### config.mk
export PLATFORM = ihp-sg13g2
export DESIGN_NAME = pll_rst_seq
export DESIGN_NICKNAME = d
export VERILOG_FILES = /design/src/rtl/pll_rst_seq.sv
export SDC_FILE = /design/constraint.sdc
export NUM_CORES = 1
export LEC_CHECK = 0
export BUFFER_PORTS_ARGS = -buffer_cell sg13g2_buf_1
export CORE_MARGIN = 22
export CORE_UTILIZATION = 30
export CTS_CLUSTER_DIAMETER = 100
export DETAILED_ROUTE_END_ITERATION = 16
export GPL_ROUTABILITY_DRIVEN = 0
export GPL_TIMING_DRIVEN = 0
export SLEW_MARGIN = 20
export SYNTH_ARGS = -nofsm -noshare
export SYNTH_HDL_FRONTEND = slang
export SYNTH_SLANG_ARGS = --single-unit
### constraint.sdc
create_clock -name clk_i -period 3.55 [get_ports clk_i]
set_input_delay 0.355 -clock clk_i [delete_from_list [all_inputs] [get_ports clk_i]]
set_output_delay 0.355 -clock clk_i [all_outputs]
set_load 0.02 [all_outputs]
### src/rtl/pll_rst_seq.sv
// PLL reset sequencer: pulses PLL RESETB, qualifies lock, releases a synchronous
// system reset, retries a PLL that never locks and latches a sticky fault.
module pll_rst_seq #(
  parameter int SYNC_STAGES  = 2,
  parameter int LOCK_HOLD    = 1024,
  parameter int LOCK_TIMEOUT = 65536,
  parameter int PLL_RST_LEN  = 16,
  parameter int MAX_RETRY    = 3,
  parameter int CNT_W        = 17
) (
  input  logic       clk_i,
  input  logic       rst_n_i,
  input  logic       lock_i,
  output logic       pll_resetb_o,
  output logic       sys_rst_n_o,
  output logic       ready_o,
  output logic       lock_lost_o,
  output logic       fault_o,
  output logic [3:0] retry_cnt_o
);

  localparam int RETRY_W = ($clog2(MAX_RETRY + 1) > 4) ? $clog2(MAX_RETRY + 1) : 4;

  typedef enum logic [2:0] {
    S_PLL_RST,
    S_WAIT_LOCK,
    S_HOLD,
    S_RUN,
    S_FAULT
  } state_t;

  state_t               r_state;
  state_t               w_state_next;
  logic [CNT_W-1:0]     r_cnt;
  logic [CNT_W-1:0]     w_cnt_next;
  logic [RETRY_W-1:0]   r_retry;
  logic [RETRY_W-1:0]   w_retry_next;
  logic                 w_lost_next;
  logic [SYNC_STAGES-1:0] r_sync;
  logic                 w_lock_s;
  logic                 r_pll_resetb;
  logic                 r_sys_rst_n;
  logic                 r_ready;
  logic                 r_lock_lost;
  logic                 r_fault;

  always_ff @(posedge clk_i) begin
    if (!rst_n_i) begin
      r_sync <= '0;
    end else begin
      r_sync <= {r_sync[SYNC_STAGES-2:0], lock_i};
    end
  end

  assign w_lock_s = r_sync[SYNC_STAGES-1];

  always_comb begin
    w_state_next = r_state;
    w_cnt_next   = r_cnt;
    w_retry_next = r_retry;
    w_lost_next  = 1'b0;
    case (r_state)
      S_PLL_RST: begin
        if (r_cnt == CNT_W'(PLL_RST_LEN - 1)) begin
          w_state_next = S_WAIT_LOCK;
          w_cnt_next   = '0;
        end else begin
          w_cnt_next = r_cnt + CNT_W'(1);
        end
      end
      S_WAIT_LOCK: begin
        // Lock is tested first so a lock arriving on the timeout cycle wins.
        if (w_lock_s) begin
          w_state_next = S_HOLD;
          w_cnt_next   = '0;
        end else if (r_cnt == CNT_W'(LOCK_TIMEOUT - 1)) begin
          w_cnt_next = '0;
          if (r_retry == RETRY_W'(MAX_RETRY)) begin
            w_state_next = S_FAULT;
          end else begin
            w_retry_next = r_retry + RETRY_W'(1);
            w_state_next = S_PLL_RST;
          end
        end else begin
          w_cnt_next = r_cnt + CNT_W'(1);
        end
      end
      S_HOLD: begin
        if (!w_lock_s) begin
          w_state_next = S_WAIT_LOCK;
          w_cnt_next   = '0;
        end else if (r_cnt == CNT_W'(LOCK_HOLD - 1)) begin
          w_state_next = S_RUN;
          w_cnt_next   = '0;
        end else begin
          w_cnt_next = r_cnt + CNT_W'(1);
        end
      end
      S_RUN: begin
        if (!w_lock_s) begin
          w_state_next = S_PLL_RST;
          w_cnt_next   = '0;
          w_retry_next = '0;
          w_lost_next  = 1'b1;
        end
      end
      S_FAULT: begin
        w_state_next = S_FAULT;
      end
      default: begin
        w_state_next = S_PLL_RST;
        w_cnt_next   = '0;
      end
    endcase
  end

  // Outputs are decoded from the next state so they change on the same edge.
  always_ff @(posedge clk_i) begin
    if (!rst_n_i) begin
      r_state      <= S_PLL_RST;
      r_cnt        <= '0;
      r_retry      <= '0;
      r_pll_resetb <= 1'b0;
      r_sys_rst_n  <= 1'b0;
      r_ready      <= 1'b0;
      r_lock_lost  <= 1'b0;
      r_fault      <= 1'b0;
    end else begin
      r_state      <= w_state_next;
      r_cnt        <= w_cnt_next;
      r_retry      <= w_retry_next;
      r_pll_resetb <= (w_state_next == S_WAIT_LOCK) || (w_state_next == S_HOLD) ||
                      (w_state_next == S_RUN);
      r_sys_rst_n  <= (w_state_next == S_RUN);
      r_ready      <= (w_state_next == S_RUN);
      r_lock_lost  <= w_lost_next;
      r_fault      <= (w_state_next == S_FAULT);
    end
  end

  assign pll_resetb_o = r_pll_resetb;
  assign sys_rst_n_o  = r_sys_rst_n;
  assign ready_o      = r_ready;
  assign lock_lost_o  = r_lock_lost;
  assign fault_o      = r_fault;
  assign retry_cnt_o  = (r_retry > RETRY_W'(15)) ? 4'hF : r_retry[3:0];

endmodule

==> results.yml, run 1 <==
routing:
  routed-wl-metal3_um: 2360
  wl_metal4_um: 181
  dr_total_vias: 1498
  wirelength_um: 5390
  ant_nets: 0
  drt-metal2-wl_um: 2850
  dr.pass1.iters: 4
  drcViolationCount: 0
  wl_per_cell_um: 21.5
  vias_per_cell: 5.97
  drtIter0Drc: 87
cts:
  clk_path_buf_depth: 2
  htree_levels: 3
  cts.reportedPaths.clkPinSlew_ps: 40
  cts_buffers: 9
  holdBufCountCts: 0
  clk_latency_ps: 220
  cts_setup_buffers: 0
  cts_tree: "done"
  post_cts_resized: 0
  cts.sinks: 29
  clockRootBuffer: "buf_4"
yosys:
  yosys.cell_types.count: 26
  synth_comb_area_leader: "simple AND/OR/NAND/NOR gates"
  ys_warn_count: 1
  syn_inst: 195
  syn_area_per_cell_um2: 15.4
  synth_compound_area_frac: 0.136
  synth-seq-area-share: 0.472
  synthMuxAreaShare: 0.0120
  post_synth_and_or_nand_nor_area_fraction: 0.313
  synth_seq_cells: 29
  synthXorXnorAreaFrac: 0.0289
  synthesis.area_um2: 3010
placement:
  portBuffers: 11
  dp_hpwl_um: 4140
  place_ws_ps: 2000
  dpl_cell_area_um2: 3330
die:
  start_util: 0.307
  io-pin-count: 12
  fp.dieH_um: 144
  rows: 26
  die_area_um2: 20800
  core_area_um2: 9810
  nWellTaps: 0
  dieWidth_um: 144
power_and_ir_drop:
  total_leakage_power_nw: 402
  power_density_nw_per_um2: 183
  pwr-share-seq: 0.705
  internal-power_mw: 0.545
  ir_drop_mv: 1.37
  comb_power_share: 0.021
  power_switching_mw: 0.0908
  swShare: 0.143
  power_frac_clock: 0.274
critical_path:
  slowest_delay_ps: 380
  worstSetupStartpointType: "flip-flop"
  worstSetupEndpointType: "flip-flop"
  path_cells: "nand4_1 -> or4_1 -> nor4_2 -> nand3b_1 -> a21oi_1"
  critPathRequiredTime_ps: 3640
  ff2ff_path_depth: 5
  critical_path_arrival_ps: 1650
  worstPathMaxFanout: 7
  path_class: "reg -> reg"
  cp_slowest_cell: "nand4_1"
sta:
  final-max-slew-violation-count: 0
  finalSetupViolCount: 0
  fmax_mhz: 642
  period_share: 0.439
  fin_tns_setup_ps: 0
  rsz0062_at_grt: "false"
  hold_viol: 0
  finClkSkew_ps: 3.71
  hold_ws_ps: 263
  fin_ws_ps: 1990
  drv_fanout: 0
  worst_pin_slew_ps: 448
  timing.max_slew.rel_slack: 0.821
  post-route-min-period_ps: 1560
cells_and_area:
  drive_above_1_share: 0.0558
  fin_nets: 253
  n_antenna_cell: 0
  area_delta_synth_final_pct: 15.5
  fin_util: 0.354
  design_area_um2: 3480
  mostFrequentLayoutCells: "dfrbpq_1 (29), tiehi (29), nor2_1 (22)"
global_route:
  grt_usage: 0.0375
  antenna_found_initial: 0
  grt_pass1_vias: 1475
  grt_first_pass_wirelength_um: 8750
  grt_remaining_overflow: 0
  grt_max_degree: 9
worst_hold_path:
  holdPathStages: 1
  worst_hold_path_type: "reg -> reg"
job:
  cap_violations: 0
status:
  status: "complete, no violations"
==> synthesized netlist by cell type (all sizes together) <==
library cell / instances / area share
or3: 1 / 0.0042
dlygate4sd2: 1 / 0.0048
nand4: 12 / 0.043
tiehi: 1 / 0.0024
and2: 8 / 0.024
o21ai: 20 / 0.060
or4: 2 / 0.0096
a221oi: 1 / 0.0048
buf: 5 / 0.014
nor3: 10 / 0.030
nand3b: 4 / 0.017
nand2: 12 / 0.029
dfrbpq: 29 / 0.47
nor2b: 6 / 0.018
nand2b: 3 / 0.0090
nor4: 9 / 0.047
a21oi: 20 / 0.060
nor2: 22 / 0.053
xor2: 6 / 0.029
and4: 1 / 0.0048
nand3: 8 / 0.024
inv: 9 / 0.016
mux2: 2 / 0.012
a22oi: 3 / 0.011
==> path summary, 6_finish.rpt <==
| check | start | slack [ps] | endpoint |
|---|---|---|---|
| max | r_cnt[4] | 1990 | retry_cnt_o[1] |
| min | r_sync[0] | 260 | r_sync[1] |
| max reg2reg | r_cnt[4] | 1990 | retry_cnt_o[1] |
| min reg2reg | r_sync[0] | 260 | r_sync[1] |
==> kinds of logic (layout without fill, tap and decap cells) <==
kind of cell,after synthesis,after routing
compound gates,44,44
xor+xnor,6,6
buf+inv,15,43
flops,29,29
mux,2,2
other cells,1,29
simple gates,98,98
==> routing by layer <==
layer	part of all wire	global-route usage
Metal2	0.53	0.0901
Metal3	0.44	0.0631
Metal4	0.034	0
Metal5	0	0
==> per-stage QoR <==
| step | std cells | total power, mW |
|---|---|---|
| 2_1_floorplan | 223 | 0.462 |
| 6_report | 251 | 0.636 |
| 4_1_cts | 251 | 0.644 |
| 5_1_grt | 251 | 0.662 |
| 3_3_place_gp | 234 | 0.466 |
| 3_5_place_dp | 239 | 0.466 |
==> flip-flops by register name, indices dropped and copies added, names as in the netlist <==
register	cells
r_cnt	17
retry_cnt_o	4
r_state	3
r_sync	2
lock_lost_o	1
pll_resetb_o	1
ready_o	1
==> cell type report <==
type,count,area (um2)
Multi-Input combinational cell,150,1480
Buffer,6,58.1
Clock inverter,3,16.3
Tie cell,29,210
Clock buffer,9,131
Sequential cell,29,1420
Fill cell,660,6330
Timing Repair Buffer,16,116
Inverter,9,49.0
==> power by group through the flow <==
| stage | logic (mW) | registers, mW | clock network (mW) |
|---|---|---|---|
| final | 0.0132 | 0.449 | 0.174 |
| after CTS | 0.0131 | 0.448 | 0.183 |
| after floorplan | 0.00931 | 0.453 | 0 |
| after global placement | 0.0125 | 0.453 | 0 |
| after detailed placement | 0.0130 | 0.453 | 0 |
| after global routing | 0.0153 | 0.448 | 0.199 |
==> worst max-delay path: cells and delay by family (launching register included) <==
kind,cells,cell delay [ps]
AND/OR/NAND/NOR,4,1100
flip-flops,1,240
AO/OA/AOI/OAI,1,90
Note: power is estimated with default switching activity, not from simulation.
==> run 2: changes to the inputs <==
clock period = 1.31 ns   (was 3.55 ns; I/O delays follow)
==> run 2 against run 1 <==
Compared with the run above:
- setup slack got worse by 2000 ps
- global-route usage rose by 0.17 points
- sequential share of layout area fell by 2.6 points
- clock power rose to 2.7 times the previous value
- final cell count rose by 8.0%
- combinational power rose to 3.4 times the previous value
- register-to-register slack got worse by 2000 ps
- via count rose by 7.5%
- cell area rose by 7.5%
- critical path depth rose by 2
- non-clock buffer count rose by 20
- first-iteration DRC count rose by 17%
- critical endpoint is now pll_resetb_o
- highest routed layer unchanged
==> results.yml, run 2 (same netlist as run 1, synthesis figures left out) <==
cells_and_area:
  n_antenna_cell: 0
  regArea_um2: 1430
  multi_input_area_um2: 1510
  drive_above_1_share: 0.133
  mostFrequentLayoutCells: "tiehi (29), buf_1 (28), dfrbpq_1 (25), nor2_1 (22), o21ai_1 (20)"
  layout_commonest_cell: "tiehi"
  final.fill_count: 640
  top_register: "r_cnt"
  area_delta_synth_final_pct: 24.1
  fin_nets: 273
  design_area_um2: 3740
  largest_reg_flops: 17
routing:
  vias_per_cell: 5.94
  wirelength_um: 5770
  routed-wl-metal3_um: 2490
  drcViolationCount: 0
  dr_total_vias: 1610
  wl_per_cell_um: 21.3
  wl_metal4_um: 189
  drtIter0Drc: 102
  drt-metal2-wl_um: 3090
  ant_nets: 0
  dr.pass1.iters: 4
global_route:
  grt_pass1_vias: 1522
  grt_use_metal3: 0.0634
  grt_usage: 0.0392
  top_usage_layer: "Metal2"
  use_metal4: 0
  metal2_usage: 0.0974
  grt_remaining_overflow: 0
  antenna_found_initial: 0
  grt_first_pass_wirelength_um: 9160
  grt_max_degree: 9
die:
  start_util: 0.307
  io-pin-count: 12
  rows: 26
  nWellTaps: 0
  die_area_um2: 20800
  core_area_um2: 9810
  dieWidth_um: 144
  fp.dieH_um: 144
power_and_ir_drop:
  power.total_mw: 1.73
  internal-power_mw: 1.48
  pwr-share-seq: 0.702
  power_density_nw_per_um2: 463
  power_switching_mw: 0.249
  comb_power_share: 0.026
  swShare: 0.144
  ir_drop_mv: 3.72
  power_frac_clock: 0.272
  total_leakage_power_nw: 391
cts:
  clk_latency_ps: 220
  clockRootBuffer: "buf_4"
  clk_path_buf_depth: 2
  cts_tree: "done"
  holdBufCountCts: 0
  cts.reportedPaths.clkPinSlew_ps: 40
  cts.sinks: 29
  cts_buffers: 9
  htree_levels: 3
critical_path:
  worstPathMaxFanout: 5
  critPathRequiredTime_ps: 1400
  path_common_cell: "nor4_2"
  critical_path_arrival_ps: 1380
  path_cells: "nand4_1 -> buf_4 -> buf_16 -> nor4_2 -> a21oi_2 -> nor4_2 -> a21oi_1"
  worstSetupStartpointType: "flip-flop"
  slowest_delay_ps: 230
  cp_slowest_cell: "nor4_2"
  worst-path-buf-inv: 2
  cp_top_family: "simple AND/OR/NAND/NOR gates"
  path_class: "reg -> reg"
  worstSetupEndpointType: "flip-flop"
sta:
  period_share: 0.985
  post-route-min-period_ps: 1290
  hold_viol: 0
  worst_pin_slew_ps: 250
  drv_fanout: 0
  finalSetupViolCount: 0
  timing.max_slew.rel_slack: 0.900
  fin_ws_ps: 20.2
  final-max-slew-violation-count: 0
  finClkSkew_ps: 4.41
  fmax_mhz: 775
  rsz0062_at_grt: "true"
worst_hold_path:
  worst_hold_path_type: "in -> reg"
placement:
  portBuffers: 11
  dp_hpwl_um: 4140
  place_ws_ps: -235
  dpl_cell_area_um2: 3330
status:
  status: "complete, no violations"
job:
  cap_violations: 0
==> run 2: power by group through the flow <==
stage	Combinational, mW	Clock, mW	Sequential [mW]
after floorplan	0.0252	0	1.23
final	0.0447	0.471	1.22
after CTS	0.0388	0.495	1.22
after detailed placement	0.0353	0	1.23
after global placement	0.0337	0	1.23
after global routing	0.0513	0.539	1.21
==> run 2: path summary, 6_finish.rpt <==
path                            startpoint           end  slack (ps)  cells past startpoint
worst max register to register    r_cnt[2]  pll_resetb_o          20                      7
worst max-delay path              r_cnt[2]  pll_resetb_o          20                      7
worst min-delay path                lock_i     r_sync[0]          60                      2
worst min register to register   r_sync[0]     r_sync[1]         260                      1
==> run 2: layer usage <==
| layer | vias up | share of wire |
|---|---|---|
| Metal1 | 847 | - |
| Metal4 | 0 | 0.033 |
| Metal2 | 718 | 0.54 |
| Metal5 | - | 0 |
| Metal3 | 45 | 0.43 |
==> run 2: area by class of cell <==
class	count	share of cell area
Multi-Input combinational cell	150	0.405
Sequential cell	29	0.382
Timing Repair Buffer	36	0.0879
Tie cell	29	0.0563
Clock buffer	9	0.0350
Buffer	6	0.0160
Inverter	9	0.0136
Clock inverter	3	0.00437
==> run 2: through the flow <==
step | util | TNS (ps) | hold WS (ps) | instances
2_1_floorplan | - | 0 | 218 | 223
3_3_place_gp | 0.336 | -2770 | 251 | 234
3_5_place_dp | 0.339 | -3520 | 255 | 239
4_1_cts | 0.367 | -6.89 | 44.9 | 261
5_1_grt | 0.381 | -396 | 34.0 | 271
6_report | 0.381 | 0 | 58.1 | 271
==> run 2: what timing repair did <==
action,in CTS,in global routing
setup buffers,10,10
pin swaps,13,13
gates resized for setup,10,9
endpoints found under the setup margin,21,23
==> run 3: changes to the inputs <==
CORE_UTILIZATION = 35   (was 30)
REMOVE_ABC_BUFFERS = 1   (was not set)
==> run 3 against run 2 <==
Compared with the run above:
- register-to-register slack barely moved
- hold slack lost 8.3 ps
- maximum frequency increased by 0.31%
- total power grew 0.29%
- highest routed layer unchanged
- critical path type unchanged
- setup slack improved by 4.0 ps
- largest power group unchanged
- largest cell class unchanged
==> results.yml, run 3 (same netlist as run 1, synthesis figures left out) <==
critical_path:
  worstPathMaxFanout: 4
  critical_path_arrival_ps: 1380
  crit_path_start: "r_cnt[6]"
  slowest_delay_ps: 250
  path_cells: "nand4_1 -> buf_4 -> or4_1 -> nor4_2 -> nand3b_1 -> a21oi_1"
  reg2reg_slack_ps: 20
  path_class: "reg -> reg"
  cp_slowest_cell: "or4_1"
  worstSetupEndpointType: "flip-flop"
  worstSetupStartpointType: "flip-flop"
  critPathRequiredTime_ps: 1400
  timing.rr.start: "r_cnt[6]"
  cp_top_family: "simple AND/OR/NAND/NOR gates"
  worst-path-buf-inv: 1
worst_hold_path:
  worstHoldStart: "lock_i"
  worst_hold_path_type: "in -> reg"
cts:
  cts_tree: "done"
  cts_buffers: 9
  clk_latency_ps: 220
  htree_levels: 3
  cts.sinks: 29
  clockRootBuffer: "buf_4"
  clk_path_buf_depth: 2
  cts.reportedPaths.clkPinSlew_ps: 40
die:
  rows: 24
  dieWidth_um: 137
  core_area_um2: 8400
  die_area_um2: 18700
  nWellTaps: 0
  fp.dieH_um: 137
  start_util: 0.358
  io-pin-count: 12
sta:
  fmax_mhz: 778
  finClkSkew_ps: 6.17
  drv_fanout: 0
  timing.max_slew.rel_slack: 0.911
  hold_viol: 0
  period_share: 0.981
  fin_tns_setup_ps: 0
  finalSetupViolCount: 0
  final-max-slew-violation-count: 0
  hold_ws_ps: 49.9
  worst_pin_slew_ps: 224
  post-route-min-period_ps: 1290
  rsz0062_at_grt: "true"
cells_and_area:
  top_register: "r_cnt"
  mostFrequentLayoutCells: "buf_1 (29), tiehi (29), nor2_1 (22), o21ai_1 (20)"
  largest_reg_flops: 17
  fin_nets: 267
  fin_util: 0.435
  area_delta_synth_final_pct: 21.5
  n_antenna_cell: 0
  drive_above_1_share: 0.136
global_route:
  antenna_found_initial: 0
  grt_first_pass_wirelength_um: 9000
  grt_usage: 0.0449
  grt_max_degree: 9
  grt_pass1_vias: 1484
  grt_remaining_overflow: 0
power_and_ir_drop:
  ir_drop_mv: 2.37
  power_density_nw_per_um2: 474
  total_leakage_power_nw: 307
routing:
  ant_nets: 0
  wirelength_um: 5680
  vias_per_cell: 5.91
  wl_per_cell_um: 21.4
  dr_total_vias: 1565
  drcViolationCount: 0
  drtIter0Drc: 99
  dr.pass1.iters: 4
placement:
  portBuffers: 11
  dp_hpwl_um: 3950
status:
  status: "complete, no violations"
job:
  cap_violations: 0
## run 3: cell type report
class | count | area [um2]
clock buffers | 9 | 131
flip-flops and latches | 29 | 1440
clock inverters | 3 | 16.3
inverters | 9 | 49.0
multi-input cells | 150 | 1520
tie cells | 29 | 210
repair buffers | 36 | 299
fillers | 528 | 4740
## run 3: where the power goes
group	internal (mW)	switching [mW]
clock network	0.257	0.223
registers	1.21	0.00715
logic	0.0110	0.0264
total	1.48	0.256
## run 3: what timing repair did
item / CTS / global route
setup buffers: 13 / 6
setup endpoints to repair: 22 / 22
pin swaps: 12 / 15
hold buffers: 0 / 0
resized for setup: 7 / 14
## run 3: final timing paths
kind | endpoint | cells after the start
worst min-delay path | r_sync[0] | 2
worst max-delay path | retry_cnt_o[3] | 6
worst max register to register | retry_cnt_o[3] | 6
worst min register to register | r_sync[1] | 1
## run 3: per-layer routing
layer | vias up | wire length (um) | track usage
Metal1 | 835 | - | -
Metal2 | 681 | 3030 | 0.117
Metal3 | 49 | 2360 | 0.0673
Metal4 | 0 | 293 | 0.00208
Metal5 | - | 0 | 0
## run 3: worst register-to-register path, stage delays in order (launching register included)
cell,delay (ps)
dfrbpq_1,220
nand4_1,130
buf_4,110
or4_1,250
nor4_2,240
nand3b_1,130
a21oi_1,90
## run 3: per-stage QoR
step                instance area, um2  power [mW]  setup slack, ps  cells
floorplan                         3160        1.25            -37.4    217
global placement                  3240        1.26             -298    228
detailed placement                3290        1.26             -265    235
CTS                               3570        1.75             3.24    260
global route                      3660        1.80            -78.9    265
finish                            3660        1.74             24.2    265
